**src/rtl/game_pkg.sv**
```systemverilog
// Shared types and constants for the connect-four turn sequencer and board datapath.
package game_pkg;
    typedef enum logic [1:0] {
        WAIT_INPUT = 2'd0,
        CHECK      = 2'd1,
        GAME_OVER  = 2'd2
    } state_t;

    localparam logic [1:0] WIN_NONE = 2'b00;
    localparam logic [1:0] WIN_A    = 2'b01;
    localparam logic [1:0] WIN_B    = 2'b10;

    // Cell colours as stored by state_update.
    localparam logic [1:0] EMPTY     = 2'b00;
    localparam logic [1:0] A         = 2'b01;
    localparam logic [1:0] B         = 2'b10;
    localparam logic [1:0] HIGHLIGHT = 2'b11;

    localparam int ROWS = 6;
    localparam int COLS = 7;
endpackage

```
**src/rtl/game_ctrl_btn_edge.sv**
```systemverilog
// Two-flop synchronizer plus rising-edge detector for one raw push button.
module btn_edge (
    input  logic clk,
    input  logic rst,
    input  logic btn,
    output logic pulse
);
    logic sync1, sync2, prev;

    always_ff @(posedge clk or negedge rst) begin
        if (!rst) begin
            sync1 <= 1'b0;
            sync2 <= 1'b0;
            prev  <= 1'b0;
        end else begin
            sync1 <= btn;
            sync2 <= sync1;
            prev  <= sync2;
        end
    end

    // Combinational edge; the command output register in game_ctrl adds the third cycle.
    assign pulse = sync2 & ~prev;
endmodule

```
**src/rtl/game_ctrl.sv**
```systemverilog
// Turn sequencer: button edges to command pulses, turn ownership, and
// win/draw/invalid/timeout resolution after each drop.
module game_ctrl
    import game_pkg::*;
#(
    parameter int CHECK_CYCLES   = 2,
    parameter int TIMEOUT_CYCLES = 50_000_000,
    parameter int MAX_MOVES      = 42
) (
    input  logic       clk,
    input  logic       rst,
    input  logic       btn_put,
    input  logic       btn_right,
    input  logic       btn_left,
    input  logic       win_a,
    input  logic       win_b,
    input  logic       invalid_move,
    output logic       turn,
    output logic       put,
    output logic       right,
    output logic       left,
    output logic       game_over,
    output logic [1:0] winner,
    output logic [5:0] move_cnt,
    output logic       timeout_p,
    output logic       retry_p
);
    localparam int TW = (TIMEOUT_CYCLES > 0) ? $clog2(TIMEOUT_CYCLES + 1) : 1;

    logic put_e, right_e, left_e;

    btn_edge u_put   (.clk(clk), .rst(rst), .btn(btn_put),   .pulse(put_e));
    btn_edge u_right (.clk(clk), .rst(rst), .btn(btn_right), .pulse(right_e));
    btn_edge u_left  (.clk(clk), .rst(rst), .btn(btn_left),  .pulse(left_e));

    state_t        state, state_d;
    logic          turn_d, put_d, right_d, left_d, timeout_d, retry_d, inv_prev, inv_prev_d;
    logic [1:0]    winner_d;
    logic [5:0]    mc_d;
    logic [3:0]    chk_cnt, chk_d;
    logic [TW-1:0] to_cnt, to_d;

    always_ff @(posedge clk or negedge rst) begin
        if (!rst) begin
            state     <= WAIT_INPUT;
            turn      <= 1'b0;
            put       <= 1'b0;
            right     <= 1'b0;
            left      <= 1'b0;
            timeout_p <= 1'b0;
            retry_p   <= 1'b0;
            winner    <= WIN_NONE;
            move_cnt  <= '0;
            chk_cnt   <= '0;
            to_cnt    <= '0;
            inv_prev  <= 1'b0;
        end else begin
            state     <= state_d;
            turn      <= turn_d;
            put       <= put_d;
            right     <= right_d;
            left      <= left_d;
            timeout_p <= timeout_d;
            retry_p   <= retry_d;
            winner    <= winner_d;
            move_cnt  <= mc_d;
            chk_cnt   <= chk_d;
            to_cnt    <= to_d;
            inv_prev  <= inv_prev_d;
        end
    end

    always_comb begin
        state_d    = state;
        turn_d     = turn;
        put_d      = 1'b0;
        right_d    = 1'b0;
        left_d     = 1'b0;
        timeout_d  = 1'b0;
        retry_d    = 1'b0;
        winner_d   = winner;
        mc_d       = move_cnt;
        chk_d      = chk_cnt;
        to_d       = to_cnt;
        inv_prev_d = inv_prev;
        case (state)
            WAIT_INPUT: begin
                to_d = (TIMEOUT_CYCLES > 0) ? to_cnt + TW'(1) : '0;
                if (put_e) begin
                    put_d      = 1'b1;
                    inv_prev_d = invalid_move;
                    chk_d      = '0;
                    to_d       = '0;
                    state_d    = CHECK;
                end else if (right_e) begin
                    right_d = 1'b1;
                    to_d    = '0;
                end else if (left_e) begin
                    left_d = 1'b1;
                    to_d   = '0;
                end else if (TIMEOUT_CYCLES > 0 && to_cnt == TW'(TIMEOUT_CYCLES - 1)) begin
                    turn_d    = ~turn;
                    timeout_d = 1'b1;
                    to_d      = '0;
                end
            end
            CHECK: begin
                if (chk_cnt == 4'(CHECK_CYCLES - 1)) begin
                    to_d = '0;
                    if (win_a) begin
                        state_d  = GAME_OVER;
                        winner_d = WIN_A;
                    end else if (win_b) begin
                        state_d  = GAME_OVER;
                        winner_d = WIN_B;
                    end else if (invalid_move && !inv_prev) begin
                        // invalid_move is sticky: only its first rise marks a rejected drop
                        retry_d = 1'b1;
                        state_d = WAIT_INPUT;
                    end else begin
                        if (move_cnt < 6'(MAX_MOVES))
                            mc_d = move_cnt + 6'd1;
                        if (mc_d == 6'(MAX_MOVES)) begin
                            state_d  = GAME_OVER;
                            winner_d = WIN_NONE;
                        end else begin
                            turn_d  = ~turn;
                            state_d = WAIT_INPUT;
                        end
                    end
                end else begin
                    chk_d = chk_cnt + 4'd1;
                end
            end
            GAME_OVER: ;
            default: state_d = WAIT_INPUT;
        endcase
    end

    assign game_over = (state == GAME_OVER);
endmodule

```
**config.mk**
```make
export PLATFORM = ihp-sg13g2
export DESIGN_NAME = game_ctrl
export DESIGN_NICKNAME = d
export VERILOG_FILES = /design/src/rtl/game_pkg.sv /design/src/rtl/game_ctrl_btn_edge.sv /design/src/rtl/game_ctrl.sv
export SDC_FILE = /design/constraint.sdc
export NUM_CORES = 1
export LEC_CHECK = 0
export BUFFER_PORTS_ARGS = -buffer_cell sg13g2_buf_1
export CORE_MARGIN = 35
export CORE_UTILIZATION = 27
export DETAILED_ROUTE_END_ITERATION = 10
export GPL_TIMING_DRIVEN = 0
export PLACE_DENSITY = 0.51
export SYNTH_ARGS = -nofsm -noshare
export SYNTH_HDL_FRONTEND = slang
export SYNTH_HIERARCHICAL = 1
export SYNTH_SLANG_ARGS = --single-unit
```
**constraint.sdc**
```tcl
create_clock -name clk -period 1.8 [get_ports clk]
set_clock_uncertainty 0.1 [all_clocks]
set_input_delay 0.36 -clock clk [delete_from_list [all_inputs] [get_ports clk]]
set_output_delay 0.36 -clock clk [all_outputs]
set_load 0.01 [all_outputs]
```
**ihp-sg13g2_excerpts/config.mk**
```make
# From ihp-sg13g2/config.mk (excerpt)
# A value set with ?= is a default, which the design's own settings replace.
export DONT_USE_CELLS += \
sg13g2_lgcp_1 \
sg13g2_sighold \
sg13g2_slgcp_1 \
sg13g2_dfrbp_2
export IO_PLACER_V ?= Metal2
export IO_PLACER_H ?= Metal3
export CORE_MARGIN ?= 17.5
export PLACE_DENSITY ?= 0.65
export MIN_ROUTING_LAYER    ?= Metal2
export MAX_ROUTING_LAYER    ?= Metal5
```
**ihp-sg13g2_excerpts/tech.lef**
```lef
# From ihp-sg13g2/lef/sg13g2_tech.lef (excerpt)
LAYER Metal2
  TYPE ROUTING ;
  DIRECTION VERTICAL ;
  PITCH 0.48 ;
  WIDTH 0.20 ;
END Metal2
LAYER Metal3
  TYPE ROUTING ;
  DIRECTION HORIZONTAL ;
  PITCH 0.42 ;
  WIDTH 0.20 ;
END Metal3
LAYER Metal4
  TYPE ROUTING ;
  DIRECTION VERTICAL ;
  PITCH 0.48 ;
  WIDTH 0.20 ;
END Metal4
LAYER Metal5
  TYPE ROUTING ;
  DIRECTION HORIZONTAL ;
  PITCH 0.42 ;
  WIDTH 0.20 ;
END Metal5
# From ihp-sg13g2/lef/sg13g2_stdcell.lef (excerpt)
SITE CoreSite
  CLASS CORE ;
  SIZE 0.48 BY 3.78 ;
END CoreSite
```
**ihp-sg13g2_excerpts/setRC.tcl**
```tcl
# From ihp-sg13g2/setRC.tcl (excerpt)
# kohm/um and pF/um, for estimates until the routed wires are extracted.
set_layer_rc -layer Metal2 -resistance 2.53519E-03 -capacitance 1.69121E-04
set_layer_rc -layer Metal3 -resistance 1.54329E-03 -capacitance 1.82832E-04
set_layer_rc -layer Metal4 -resistance 6.31424E-04 -capacitance 1.66454E-04
set_layer_rc -layer Metal5 -resistance 6.84051E-04 -capacitance 8.57431E-05
set_wire_rc -signal -resistance 2.07259E-03 -capacitance 1.73072E-04
set_wire_rc -clock -resistance 2.48603E-03 -capacitance 1.44812E-04
```
**ihp-sg13g2_excerpts/cells.lib**
```liberty
/* Excerpt of the cell library that the flow read, with its values unchanged. It holds, for a
   selection of cell families, the type with the most instances after synthesis of the first run.
   Some cells of the worst setup path after synthesis of the first run are included. Delay tables
   are given for some arcs of that path, cut to the rows and columns near its slews and loads. Of an
   arc's conditions, only those that set its delay on the path are kept. Everything else is left
   out. */
/* ihp-sg13g2/lib/sg13g2_stdcell_typ_1p20V_25C.lib */
library (sg13g2_stdcell_typ_1p20V_25C) {
  delay_model : table_lookup;
  capacitive_load_unit (1,pf);
  leakage_power_unit : "1pW";
  time_unit : "1ns";
  voltage_unit : "1V";
  input_threshold_pct_fall : 50;
  input_threshold_pct_rise : 50;
  nom_temperature : 25;
  nom_voltage : 1.2;
  output_threshold_pct_fall : 50;
  output_threshold_pct_rise : 50;
  slew_lower_threshold_pct_fall : 20;
  slew_lower_threshold_pct_rise : 20;
  slew_upper_threshold_pct_fall : 80;
  slew_upper_threshold_pct_rise : 80;
  operating_conditions (sg13g2_stdcell_typ_1p20V_25C) {
    process : 1;
    temperature : 25;
    voltage : 1.2;
  }
  lu_table_template (TIMING_DELAY_7x7ds1) {
    variable_1 : input_net_transition;
    variable_2 : total_output_net_capacitance;
  }
  cell (sg13g2_a21o_1) {
    area : 12.7008;
    pin (X) {
      direction : "output";
      function : "((A1*A2)+B1)";
      max_capacitance : 0.3;
      timing () {
        related_pin : "A2";
        timing_sense : positive_unate;
        timing_type : combinational;
        when : "!B1";
        cell_fall (TIMING_DELAY_7x7ds1) {
          index_1 ("0.0186, 0.0966, 0.174");
          index_2 ("0.001, 0.0234");
          values ( \
            "0.100553, 0.165033", \
            "0.131804, 0.196942", \
            "0.153553, 0.220067" \
          );
        }
      }
    }
    pin (A1) {
      direction : "input";
      capacitance : 0.00271758;
    }
    pin (A2) {
      direction : "input";
      capacitance : 0.00280734;
    }
    pin (B1) {
      direction : "input";
      capacitance : 0.00263163;
    }
  }
  cell (sg13g2_buf_4) {
    area : 14.5152;
    pin (X) {
      direction : "output";
      function : "A";
      max_capacitance : 1.2;
      timing () {
        related_pin : "A";
        timing_sense : positive_unate;
        timing_type : combinational;
        cell_fall (TIMING_DELAY_7x7ds1) {
          index_1 ("0.0186, 0.0966");
          index_2 ("0.001, 0.0936");
          values ( \
            "0.0624446, 0.126646", \
            "0.0998451, 0.165055" \
          );
        }
      }
    }
    pin (A) {
      direction : "input";
      capacitance : 0.00370215;
    }
  }
  cell (sg13g2_buf_8) {
    area : 23.5872;
    pin (X) {
      direction : "output";
      function : "A";
      max_capacitance : 2.4;
      timing () {
        related_pin : "A";
        timing_sense : positive_unate;
        timing_type : combinational;
        cell_rise (TIMING_DELAY_7x7ds1) {
          index_1 ("0.174, 0.3294");
          index_2 ("0.001, 0.1872");
          values ( \
            "0.118276, 0.194256", \
            "0.153844, 0.234287" \
          );
        }
      }
    }
    pin (A) {
      direction : "input";
      capacitance : 0.00856578;
    }
  }
  cell (sg13g2_dfrbpq_1) {
    area : 48.9888;
    cell_leakage_power : 510.516;
    pin (Q) {
      direction : "output";
      function : "IQ";
      max_capacitance : 0.3;
      timing () {
        related_pin : "CLK";
        timing_sense : non_unate;
        timing_type : rising_edge;
        cell_rise (TIMING_DELAY_7x7ds1) {
          index_1 ("0.0186, 0.0966");
          index_2 ("0.001, 0.0234, 0.039");
          values ( \
            "0.156312, 0.221556, 0.264872", \
            "0.193883, 0.259702, 0.303134" \
          );
        }
      }
    }
    pin (CLK) {
      direction : "input";
      capacitance : 0.00276968;
    }
    pin (D) {
      direction : "input";
      capacitance : 0.00141962;
    }
    pin (RESET_B) {
      direction : "input";
      capacitance : 0.00508666;
    }
    ff (IQ,IQN) {
      clear : "RESET_B'";
      clocked_on : "CLK";
      next_state : "D";
    }
  }
  cell (sg13g2_inv_1) {
    area : 5.4432;
    cell_leakage_power : 63.0032;
    pin (Y) {
      direction : "output";
      function : "!(A)";
      max_capacitance : 0.3;
    }
    pin (A) {
      direction : "input";
      capacitance : 0.00286745;
    }
  }
  cell (sg13g2_nand2_1) {
    area : 7.2576;
    cell_leakage_power : 81.2456;
    pin (Y) {
      direction : "output";
      function : "!(A*B)";
      max_capacitance : 0.3;
    }
    pin (A) {
      direction : "input";
      capacitance : 0.00288593;
    }
    pin (B) {
      direction : "input";
      capacitance : 0.00297812;
    }
  }
  cell (sg13g2_nand4_1) {
    area : 10.8864;
    pin (Y) {
      direction : "output";
      function : "!(A*B*C*D)";
      max_capacitance : 0.3;
      timing () {
        related_pin : "B";
        timing_sense : negative_unate;
        timing_type : combinational;
        cell_fall (TIMING_DELAY_7x7ds1) {
          index_1 ("0.0966, 0.174");
          index_2 ("0.001, 0.0234");
          values ( \
            "0.0971045, 0.281225", \
            "0.115536, 0.311595" \
          );
        }
      }
      timing () {
        related_pin : "C";
        timing_sense : negative_unate;
        timing_type : combinational;
        cell_fall (TIMING_DELAY_7x7ds1) {
          index_1 ("0.0186, 0.0966");
          index_2 ("0.001, 0.0234");
          values ( \
            "0.0791897, 0.257114", \
            "0.10484, 0.287102" \
          );
        }
      }
    }
    pin (A) {
      direction : "input";
      capacitance : 0.00287103;
    }
    pin (B) {
      direction : "input";
      capacitance : 0.00301034;
    }
    pin (C) {
      direction : "input";
      capacitance : 0.00302907;
    }
    pin (D) {
      direction : "input";
      capacitance : 0.00299934;
    }
  }
  cell (sg13g2_nor4_1) {
    area : 10.8864;
    cell_leakage_power : 99.7618;
    pin (Y) {
      direction : "output";
      function : "!(A+B+C+D)";
      max_capacitance : 0.3;
    }
    pin (A) {
      direction : "input";
      capacitance : 0.00298675;
    }
    pin (B) {
      direction : "input";
      capacitance : 0.003003;
    }
    pin (C) {
      direction : "input";
      capacitance : 0.00297233;
    }
    pin (D) {
      direction : "input";
      capacitance : 0.00283259;
    }
  }
  cell (sg13g2_nor4_2) {
    area : 21.7728;
    pin (Y) {
      direction : "output";
      function : "!(A+B+C+D)";
      max_capacitance : 0.6;
      timing () {
        related_pin : "C";
        timing_sense : negative_unate;
        timing_type : combinational;
        cell_rise (TIMING_DELAY_7x7ds1) {
          index_1 ("0.0186, 0.0966");
          index_2 ("0.001, 0.0468");
          values ( \
            "0.0914896, 0.366506", \
            "0.115165, 0.392629" \
          );
        }
      }
    }
    pin (A) {
      direction : "input";
      capacitance : 0.00575888;
    }
    pin (B) {
      direction : "input";
      capacitance : 0.00571716;
    }
    pin (C) {
      direction : "input";
      capacitance : 0.00567206;
    }
    pin (D) {
      direction : "input";
      capacitance : 0.00553397;
    }
  }
  cell (sg13g2_o21ai_1) {
    area : 9.072;
    cell_leakage_power : 126.64;
    pin (Y) {
      direction : "output";
      function : "!((A1+A2)*B1)";
      max_capacitance : 0.3;
    }
    pin (A1) {
      direction : "input";
      capacitance : 0.00337155;
    }
    pin (A2) {
      direction : "input";
      capacitance : 0.0033406;
    }
    pin (B1) {
      direction : "input";
      capacitance : 0.00320963;
    }
  }
}
```
# Word level (Yosys, flattened, before mapping)

Cells that the tools add are included.

Bits in registers: 56
Input port bits: 8

Add/sub/neg operators: 3
$lt $le $gt $ge: 1
Equal/unequal tests: 17
Mux-type cells: 55
Bitwise operators: 11
Reductions and logical operators: 12

Operator list:

| kind                                                | number |
|---|---|
| 2-to-1 mux 26 bit                                   | 5 |
| one-hot mux 26 bit (2 select lines)                 | 1 |
| 2-to-1 mux 6 bit                                    | 6 |
| 2-to-1 mux 1 bit                                    | 28 |
| adder 26 x 1 -> 26 bit, second input constant       | 1 |
| equality test 26 bit, second input constant         | 1 |
| != test 2 bit, second input constant                | 11 |
| 2-to-1 mux 2 bit                                    | 10 |
| AND reduction 10 bit                                | 1 |
| 2-to-1 mux 4 bit                                    | 2 |
| NOT 1 bit                                           | 8 |
| one-hot mux 4 bit (2 select lines)                  | 1 |
| adder 6 x 1 -> 6 bit, second input constant         | 1 |
| equality test 6 bit, second input constant          | 1 |
| less-than comparator 6 bit, second input constant   | 1 |
| one-hot mux 2 bit (3 select lines)                  | 1 |
| AND reduction 3 bit                                 | 2 |
| AND reduction 5 bit                                 | 1 |
| adder 4 x 1 -> 4 bit, second input constant         | 1 |
| equality test 4 x 1 -> 1 bit, second input constant | 1 |
| AND reduction 2 bit                                 | 2 |
| AND reduction 4 bit                                 | 1 |
| AND 1 bit                                           | 3 |
| != test 3 bit, second input constant                | 1 |
| other kinds (8)                                     | 8 |

# Depth between registers and ports, before layout

Gate-level depths: netlist of the first run.

Depth after elaboration: 14
Gate-level depth with buffers: 8
Mapped depth without buffers: 6

# Cells and area by module

The synthesis of the first run kept the hierarchy.

Modules (own cells, without submodules):

| module    | instances | cells an instance | area each (sq um) | seq. area each (sq um) |
|---|---|---|---|---|
| game_ctrl | 1         | 295               | 4731.7            | 2302.5 |
| btn_edge  | 3         | 4                 | 159.7             | 147.0 |

# Worst setup path before layout of the first run

Ideal clock, no wire load.

Path kind: register to register
Start: reg to_cnt[0]
End: reg to_cnt[18]
Library setup time: 119 ps
Arrival time: 1143 ps
Required time: 1581 ps
Slack: 438 ps
Cell stages (with the launch flop): 8
Buffers on the path: 2
Clock period less this slack: 1362 ps
Cells stage by stage: dfrbpq_1 -> nand4_1 -> buf_4 -> nor4_2 -> buf_8 -> nand4_1 -> a21o_1 -> a21o_1

Cells in the longest elaborated chain, start to end: 6

Ends and longest elaborated chain:

| item                                                           | line                              | text |
|---|---|---|
| start, declared                                                | game_ctrl.sv:41                   | `logic [TW-1:0] to_cnt, to_d;` |
| start signal, assigned                                         | game_ctrl.sv:68                   | `to_cnt <= to_d;` |
| adder 26 x 1 -> 26 bit or equality test 26 bit (tied branches) | game_ctrl.sv:88, game_ctrl.sv:101 |  |
| 2-to-1 mux 26 bit (*)                                          | game_ctrl.sv:101                  | `end else if (TIMEOUT_CYCLES > 0 && to_cnt == TW'(TIMEOUT_CYCLES - 1)) begin` |
| 2-to-1 mux 26 bit (*)                                          | game_ctrl.sv:98                   | `end else if (left_e) begin` |
| 2-to-1 mux 26 bit (*)                                          | game_ctrl.sv:95                   | `end else if (right_e) begin` |
| 2-to-1 mux 26 bit (*)                                          | game_ctrl.sv:89                   | `if (put_e) begin` |
| one-hot mux 26 bit (2 select lines) (*)                        | game_ctrl.sv:86                   | `case (state)` |

Every way passes the cells marked *; elsewhere a longest branch is shown, timed or not.
A chain may end at the register's enable or synchronous reset.

# Worst setup path in the final report of the first run

Same ends and word-level chain as after synthesis.

# Use of the excerpt's cells after synthesis of the first run

Instances and area:

| library cell                  | number | total area (sq um) |
|---|---|---|
| dfrbpq_1                      | 56     | 2743.4 |
| nand2_1                       | 31     | 225.0 |
| o21ai_1                       | 24     | 217.7 |
| nand4_1                       | 23     | 250.4 |
| nor4_1                        | 16     | 174.2 |
| inv_1                         | 16     | 87.1 |
| a21o_1                        | 5      | 63.5 |
| buf_4                         | 4      | 58.1 |
| buf_8                         | 1      | 23.6 |
| nor4_2                        | 1      | 21.8 |
| types not in the excerpt (21) | 130    | 1346.1 |
| all cells                     | 307    | 5210.7 |

# Slew, load and delay along the worst setup path after synthesis of the first run

Ideal clock, no wire load.

Path kind: register to register
Clock arrival at the launching flip-flop: 0.0000 ns

Arc by arc:

| library cell | timing arc | edges        | input transition (ns) | load capacitance (pF) | arc delay (ns) |
|---|---|---|---|---|---|
| dfrbpq_1     | CLK -> Q   | rise -> rise | 0.0000                | 0.0238                | 0.2135 |
| nand4_1      | B -> Y     | rise -> fall | 0.1047                | 0.0036                | 0.1201 |
| buf_4        | A -> X     | fall -> fall | 0.0859                | 0.0292                | 0.1145 |
| nor4_2       | C -> Y     | fall -> rise | 0.0388                | 0.0165                | 0.1910 |
| buf_8        | A -> X     | rise -> rise | 0.2034                | 0.0294                | 0.1367 |
| nand4_1      | C -> Y     | rise -> fall | 0.0365                | 0.0056                | 0.1217 |
| a21o_1       | A2 -> X    | fall -> fall | 0.1059                | 0.0028                | 0.1396 |
| a21o_1       | A2 -> X    | fall -> fall | 0.0277                | 0.0014                | 0.1054 |

Arrival time: 1.1426 ns
Required time: 1.5811 ns
Slack: 0.4385 ns

==> metrics.yaml, run 1 <==
ys_ff_latch: 56
wl_metal2_um: 5060
path_depth: 10
synthesis.nets: 315
worst_path_max_delay_cell: "dfrbpq_2"
p_leak_nw: 835
detailedRoute.firstPassIterationCount: 6
critPathLaunchType: "flop"
regToRegEndpoint: "to_cnt[18]$_DFFE_PN0P_"
total_power_mw: 3.22
crit_type: "reg -> reg"
metal3WireLength_um: 5190
drt_iter0_drc: 186
crit_top_cell: "buf_2"
via_per_inst: 6.88
synth_cell_types: 31
grt_overflow: 0
fin_nets: 372
tightest_slew_ps: 416
drc: 0
drv_fanout: 0
drt-total-wl_um: 10600
cts_buffers: 9
initial_core_util_pct: 27.6
place_area_mm2: 0.00553
wl_per_cell_um: 29.3
gp_congestion: 0.507
dpl.cell_count: 351
cts.htree.levels: 3
hpwl_um: 7880
clk_latency_ps: 180
rows: 36
min_path_type: "reg -> reg"
end_kind: "flop"
final_util_pct: 30.8
r2r_start: "to_cnt[0]$_DFFE_PN0P_"
synth_cells: 307
cap_violations: 0
setup.worst_path.end: "to_cnt[18]$_DFFE_PN0P_"
cp.required_ps: 1760
cp_top_family: "buffers and inverters"
power_density_mw_per_mm2: 552
grt_pass1_wl_um: 16700
grt_max_degree: 9
cp_max_fo: 8
crit_buf_inv: 5
well_tap_count: 0
worstPathArrival_ps: 1670
stdcell_count: 362
syn_area_mm2: 0.00521
hold_buffers: 0
fp.dieH_um: 209
max_freq_mhz: 585
die_width_um: 209
post-place-ws_ps: -177
avgSynthCellArea_um2: 17.0
grt.total_usage_pct: 3.25
area_growth_pct: 11.7
drive_above_1_share_pct: 10.8
seqCellArea_mm2: 0.00275
grt_pass1_vias: 2532
holdWs_ps: 89.6
design_area_mm2: 0.00582
die_area_mm2: 0.0436
multi_input_area_mm2: 0.00227
cp_slowest_stage_delay_ps: 220
yosys_warnings: 6
fin_ws_ps: 90.2
io-pin-count: 23
detail-route-antenna-nets: 0
root_buffer: "buf_8"
setup_viol: 0
core_area_mm2: 0.0189
yosysSeqAreaShare_pct: 52.6
finalSetupTns_ps: 0
cts_tree: "built"
clkSinkCount: 56
cp_cell_sequence: "nand4_1 -> buf_4 -> buf_2 -> nor4_2 -> buf_2 -> buf_8 -> buf_2 -> nand4_1 -> a21o_1 -> a21o_1"
cts.clk_slew.worst_paths_ps: 30
finalCritPeriodShare_pct: 95.0
wl_metal4_um: 342
irDropWorstVdd_uv: 4900
slew_violations: 0
antenna_found_initial: 0
diodes: 0
io_buffer_count: 22
rr_worst_depth: 10
fillers: 1261
status: "finished, final reports clean"
rsz0062_at_grt: "false"
final_hold_viol_count: 0
r2r_slack_ps: 90
cp-startpoint: "to_cnt[0]$_DFFE_PN0P_"
clk_path_buf_depth: 2
vias: 2492
max_slew_margin_pct: 83.4
period_needed_ps: 1710
-- Yosys cell counts, drive strengths merged --
master	n	area, um2
nand4	23	250
dfrbpq	56	2740
nor4	17	196
buf	13	147
or2	4	36.3
a21oi	11	99.8
a22oi	6	65.1
mux2	6	109
xnor2	6	87.1
and4	5	72.6
a21o	5	63.5
or3	1	12.7
nor2b	8	87.1
nand3b	1	12.7
xor2	3	43.5
nor3	7	63.5
and3	2	25.4
nor2	15	112
inv	16	87.1
nand3	30	272
nand2b	3	27.2
nand2	31	225
o21ai	24	218
and2	9	81.6
or4	5	72.6
-- metal layers --
metal / GRT usage [%] / part of all wire (%)
Metal4: 0 / 3.2
Metal2: 7.50 / 48
Metal5: 0 / 0
Metal3: 5.68 / 49
-- state kept, by name, summed over array words and instances (netlist names), 2 cells and up --
register	flops
chk_cnt	4
to_cnt	26
winner	2
state	2
move_cnt	6
-- logic make-up after synthesis --
group,Yosys count,synth area share (%)
AND/OR/NAND/NOR,161,29.7
flip-flops,56,52.6
AO/OA/AOI/OAI,46,8.56
buffers and inverters,29,4.49
XOR/XNOR,9,2.51
multiplexers,6,2.09
-- cell type report --
cell class,instances,area share (%)
clock buffer,9,3.65
timing repair buffer,46,6.08
sequential,56,47.2
multi-input combinational,222,39.0
inverter,16,1.50
buffer,13,2.52
-- power by group --
group          internal [mW]  switching, mW
combinational          0.214          0.363
clock                  0.368          0.299
sequential              1.88         0.0938
total                   2.46          0.755
-- layout by cell type, fill, tap and decap left out, types with 5 or more instances in the layout --
cell      synthesis  layout
nor3_1            7       6
o21ai_1          24      24
nor4_1           16      13
nand2_1          31      31
buf_8             1      10
and2_1            9       9
buf_1             4      42
a21oi_1          11      11
nand4_1          23      23
buf_4             4       5
inv_1            16      16
dfrbpq_1         56      53
nand3_1          30      30
buf_2             4      11
nor2_1           14      14
a22oi_1           6       6
or4_1             5       5
and4_1            5       5
mux2_1            6       6
xnor2_1           6       6
a21o_1            5       5
-- worst min path at each step --
stage	from	endpoint	slack [ps]	cells past startpoint
final	u_right/sync1$_DFF_PN0_	u_right/sync2$_DFF_PN0_	90	0
after global routing	u_right/sync1$_DFF_PN0_	u_right/sync2$_DFF_PN0_	90	0
after CTS	u_right/sync1$_DFF_PN0_	u_right/sync2$_DFF_PN0_	90	0
after detailed placement	u_right/sync1$_DFF_PN0_	u_right/sync2$_DFF_PN0_	80	0
after global placement	u_put/sync1$_DFF_PN0_	u_put/sync2$_DFF_PN0_	80	0
after floorplan	u_left/sync1$_DFF_PN0_	u_left/sync2$_DFF_PN0_	80	0
-- repair_timing --
| action | 4_1_cts | 5_1_grt |
|---|---|---|
| pin swaps | 2 | 3 |
| setup buffers | 1 | 1 |
| setup endpoints to repair | 14 | 15 |
| resized for setup | 7 | 9 |
Power figures use the tool's default switching activity.
==> inputs of run 2 (changes only) <==
- REMOVE_ABC_BUFFERS: not set -> 1
==> run 2 against run 1 <==
Compared with the run above: first-iteration DRC count decreased by 19%; critical path depth decreased by 2; hold slack improved by 3.6 ps; count of clock-buffer cells in the layout unchanged; combinational power decreased by 10%; highest routed layer is now Metal5; design area decreased by 3.4%; maximum frequency increased by 1.8%; via count decreased by 3.5%; sequential power about the same.
==> metrics.yaml, run 2 (same netlist as run 1, synthesis figures left out) <==
status: "finished, final reports clean"
power_density_mw_per_mm2: 559  # +1.2%
fillers: 1278  # +1.3%
cp-startpoint: "u_put/sync2$_DFF_PN0_"
hold_buffers: 0  # unchanged
drv_fanout: 0  # unchanged
ctsResizeCount: 0  # -7
cts_tree: "built"
total_power_mw: 3.14  # -2.3%
detail-route-antenna-nets: 0  # unchanged
grt_overflow: 0  # unchanged
grt_pass1_vias: 2474  # -2.3%
rr_worst_depth: 8  # -2
drive_above_1_share_pct: 4.27  # -6.5 points
finalSetupTns_ps: 0  # unchanged
cts_buffers: 9  # unchanged
fin_nets: 361  # -3.0%
cts.clk_slew.worst_paths_ps: 30  # about the same
cp_slowest_stage_delay_ps: 230  # about the same
r2r_start: "u_put/sync2$_DFF_PN0_"
largest_reg_flops: 26  # unchanged
clkSinkCount: 56  # unchanged
layout_common_cells: "dfrbpq_1 (56), buf_1 (48), nand2_1 (31)"
worstPathArrival_ps: 1640  # -30 ps
drt-total-wl_um: 10100  # -4.8%
setup_viol: 0  # unchanged
die_width_um: 209  # unchanged
regToRegEndpoint: "turn$_DFFE_PN0P_"
clk_latency_ps: 180  # about the same
grt_max_degree: 9  # unchanged
fp.dieH_um: 209  # unchanged
io_buffer_count: 22  # unchanged
wl_per_cell_um: 28.7  # -1.8%
io-pin-count: 23  # unchanged
max_freq_mhz: 595  # +1.8%
cap_violations: 0  # unchanged
area_growth_pct: 7.94
reg_top3: "to_cnt x26, move_cnt x6, chk_cnt x4"
max_slew_margin_pct: 84.4  # +0.97 points
grt.total_usage_pct: 3.15  # -0.11 points
gp_congestion: 0.464  # -8.5%
cp.required_ps: 1760  # about the same
root_buffer: "buf_8"
clk_path_buf_depth: 2  # unchanged
vias: 2406  # -3.5%
final_hold_viol_count: 0  # unchanged
grt_pass1_wl_um: 16200  # -3.2%
initial_core_util_pct: 27.6  # unchanged
r2r_slack_ps: 120  # +30 ps
cp_cell_sequence: "nor2b_2 -> nor4_1 -> and2_1 -> buf_1 -> buf_1 -> and4_1 -> o21ai_1 -> xnor2_1"
tightest_slew_ps: 392  # -24.2 ps
dpl.cell_count: 342  # -2.6%
cp_max_fo: 8  # unchanged
cts_setup_buffers: 0  # -1
hpwl_um: 7600  # -3.5%
die_area_mm2: 0.0436  # unchanged
p_leak_nw: 845  # +1.1%
rsz0062_at_grt: "false"
stdcell_count: 351  # -3.0%
end_kind: "flop"
antenna_found_initial: 0  # unchanged
seqCellArea_mm2: 0.00274  # -0.20%
crit_top_cell: "buf_1"
diodes: 0  # unchanged
period_needed_ps: 1680  # -29.6 ps
min_path_type: "reg -> reg"
drc: 0  # unchanged
via_per_inst: 6.85  # -0.43%
worst_path_max_delay_cell: "and4_1"
well_tap_count: 0  # unchanged
irDropWorstVdd_uv: 8320  # +70%
multi_input_area_mm2: 0.00223  # -1.8%
slew_violations: 0  # unchanged
drt_iter0_drc: 151  # -19%
detailedRoute.firstPassIterationCount: 4  # -2
core_area_mm2: 0.0189  # unchanged
largest-register: "to_cnt"
cts.htree.levels: 3  # unchanged
critPathLaunchType: "flop"
final_common_cell: "dfrbpq_1"
finalCritPeriodShare_pct: 93.3  # -1.6 points
setup.worst_path.end: "turn$_DFFE_PN0P_"
rows: 36  # unchanged
crit_type: "reg -> reg"
## run 2: cell count changes in the layout (fill, tap and decap cells not counted), sizes merged
cell / previous run / this run
buf: 68 / 57
## run 2: area by class of cell
cell class | instances | share of cell area [%]
clock buffers | 9 | 3.77
repair buffers | 48 | 6.19
flip-flops and latches | 56 | 48.8
inverters | 16 | 1.55
multi-input cells | 222 | 39.7
## run 2: through the flow
step	instance area, um2	util, %	worst slack [ps]	hold slack (ps)
floorplan	5060	-	-230	83.6
global placement	5220	27.7	-952	85.6
detailed placement	5410	28.7	121	85.3
CTS	5620	29.8	112	93.9
global route	5620	29.8	6.07	96.6
finish	5620	29.8	120	93.2
## run 2: how the worst min path moves through the flow
stage,from,to,slack (ps),cells after the start
floorplan,u_left/sync1$_DFF_PN0_,u_left/sync2$_DFF_PN0_,80,0
global placement,u_left/sync1$_DFF_PN0_,u_left/sync2$_DFF_PN0_,90,0
detailed placement,u_left/sync1$_DFF_PN0_,u_left/sync2$_DFF_PN0_,90,0
CTS,u_left/sync1$_DFF_PN0_,u_left/sync2$_DFF_PN0_,90,0
global route,u_left/sync1$_DFF_PN0_,u_left/sync2$_DFF_PN0_,100,0
finish,u_left/sync1$_DFF_PN0_,u_left/sync2$_DFF_PN0_,90,0
## run 2: where the power goes
group,switching (mW),internal (mW)
sequential,0.0881,1.87
clock,0.295,0.368
combinational,0.335,0.184
## run 2: critical path, delay by kind of cell (launching register included)
kind            cells  cell delay [ps]
compound gates      1              100
xor+xnor            1              100
simple gates        4              700
buf+inv             2              390
flops               1              170
## run 2: routing by layer
metal / vias up / track usage, % / wire length, um
Metal5: - / 0 / 27
Metal4: 2 / 0.0487 / 247
Metal3: 50 / 4.85 / 4460
Metal2: 1110 / 8.02 / 5340
Metal1: 1244 / - / -
==> inputs of run 3 (changes only) <==
- CORE_UTILIZATION: 27 -> 53
- PLACE_DENSITY: 0.51 -> 0.85
- clock period: 1.8 -> 1.5 ns (I/O delays scaled with it)
==> run 3 against run 2 <==
Compared with the run above: sequential share of layout area decreased by 0.75 points; via count increased by 3.0%; hold slack got worse by 48 ps; critical endpoint is now to_cnt[25]$_DFFE_PN0P_; highest routed layer is now Metal4; utilization increased by 32 points.
==> metrics.yaml, run 3 (same netlist as run 1, synthesis figures left out) <==
status: "finished, final reports clean"
end_kind: "flop"
drt_iter0_drc: 152  # +0.66%
cts_buffers: 9  # unchanged
vias: 2479  # +3.0%
reg_top3: "to_cnt x26, move_cnt x6, chk_cnt x4"
critPathLaunchType: "flop"
grt_overflow: 0  # unchanged
max_freq_mhz: 697  # +17%
stdcell_count: 362  # +3.1%
antenna_found_initial: 0  # unchanged
setup_viol: 0  # unchanged
p_leak_nw: 255  # -70%
dpl.cell_count: 343  # +0.29%
cts.htree.levels: 3  # unchanged
clkSinkCount: 56  # unchanged
largest_reg_flops: 26  # unchanged
cap_violations: 0  # unchanged
min-delay-start: "btn_left"
io-pin-count: 23  # unchanged
finalCritPeriodShare_pct: 95.6  # +2.3 points
r2r_slack_ps: 70  # -50 ps
cp.required_ps: 1510  # -250 ps
total_power_mw: 3.56  # +13%
tightest_slew_ps: 380  # -12.4 ps
holdWs_ps: 45.5  # -47.7 ps
post-place-ws_ps: -211  # -333 ps
cp_cell_sequence: "nand4_1 -> buf_2 -> buf_1 -> nor4_2 -> and4_1 -> nand3_1 -> a22oi_1"
grt_pass1_vias: 2389  # -3.4%
finalSetupTns_ps: 0  # unchanged
irDropWorstVdd_uv: 5170  # -38%
design_area_mm2: 0.00574  # +2.0%
regToRegEndpoint: "to_cnt[25]$_DFFE_PN0P_"
detailedRoute.firstPassIterationCount: 4  # unchanged
rr_worst_depth: 7  # -1
well_tap_count: 0  # unchanged
largest-register: "to_cnt"
grt_pass1_wl_um: 15300  # -5.7%
r2r_start: "to_cnt[2]$_DFFE_PN0P_"
hold_depth: 1  # +1
via_per_inst: 6.85  # about the same
fp.dieH_um: 169  # -19%
cp_max_fo: 8  # unchanged
area_growth_pct: 10.1
clk_path_buf_depth: 2  # unchanged
final_hold_viol_count: 0  # unchanged
final_util_pct: 61.4  # +32 points
worst_path_max_delay_cell: "nor4_2"
die_area_mm2: 0.0286  # -34%
detail-route-antenna-nets: 0  # unchanged
cp_slowest_stage_delay_ps: 240  # about the same
drc: 0  # unchanged
max_slew_margin_pct: 84.9  # +0.50 points
fin_nets: 372  # +3.0%
grt_max_degree: 9  # unchanged
min_path_type: "in -> reg"
min_to: "u_left/sync1$_DFF_PN0_"
gp_congestion: 0.471  # +1.7%
worstPathArrival_ps: 1450  # -190 ps
crit_type: "reg -> reg"
fillers: 461  # -64%
rows: 25  # -31%
fin_ws_ps: 65.3  # -54.5 ps
cts_tree: "built"
drv_fanout: 0  # unchanged
slew_violations: 0  # unchanged
core_area_mm2: 0.00934  # -50%
final_common_cell: "buf_1"
drive_above_1_share_pct: 11.0  # +6.8 points
root_buffer: "buf_4"
cts.clk_slew.worst_paths_ps: 50  # +20 ps
drt-total-wl_um: 9710  # -3.7%
wl_per_cell_um: 26.8  # -6.6%
initial_core_util_pct: 55.8  # +28 points
period_needed_ps: 1430  # -246 ps
hpwl_um: 7190  # -5.4%
clk_latency_ps: 240  # +60 ps
die_width_um: 169  # -19%
power_density_mw_per_mm2: 620  # +11%
place_area_mm2: 0.00542  # +0.13%
diodes: 0  # unchanged
layout_common_cells: "buf_1 (50), dfrbpq_1 (49), nand2_1 (31)"
grt.total_usage_pct: 4.53  # +1.4 points
io_buffer_count: 22  # unchanged
==> run 3: layer usage <==
layer	GRT usage, %	routed length [um]	vias to the layer above	part of all wire, %
Metal5	0	0	-	0
Metal4	0.169	655	0	6.7
Metal3	6.50	3930	105	40
Metal2	12.1	5130	1108	53
Metal1	-	-	1266	-
==> run 3: worst max path at each step <==
stage	start	end	slack, ps
6_report	to_cnt[2]$_DFFE_PN0P_	to_cnt[25]$_DFFE_PN0P_	70
5_1_grt	to_cnt[2]$_DFFE_PN0P_	to_cnt[11]$_DFFE_PN0P_	-20
4_1_cts	to_cnt[2]$_DFFE_PN0P_	to_cnt[22]$_DFFE_PN0P_	0.3
3_5_place_dp	chk_cnt[0]$_DFFE_PN0P_	to_cnt[22]$_DFFE_PN0P_	-210
3_3_place_gp	to_cnt[0]$_DFFE_PN0P_	to_cnt[17]$_DFFE_PN0P_	-1100
2_1_floorplan	to_cnt[0]$_DFFE_PN0P_	to_cnt[19]$_DFFE_PN0P_	-530
==> run 3: worst max-delay path, delay by kind of cell (launching register included) <==
family                 cells  cell delay, ps
AOI/OAI and AO/OA          1              90
buffers and inverters      2             260
DFF                        1             220
and+or+nand+nor            4             640
==> run 3: final cells by class <==
cell class              instances  area (um2)  area share, %
clock buffers                   9         131           2.28
inverters                      16        87.1           1.52
multi-input cells             222        2300           40.1
flip-flops and latches         56        2760           48.0
repair buffers                 59         466           8.13
==> run 3: repair_timing <==
item,CTS,global route
hold buffers,0,0
setup buffers,2,9
setup endpoints to repair,18,18
resized for setup,15,13
pin swaps,2,4
==> run 3: power breakdown <==
group	internal [mW]	switching [mW]	total, mW
Sequential	2.25	0.103	2.35
Combinational	0.270	0.414	0.684
Clock	0.221	0.303	0.524
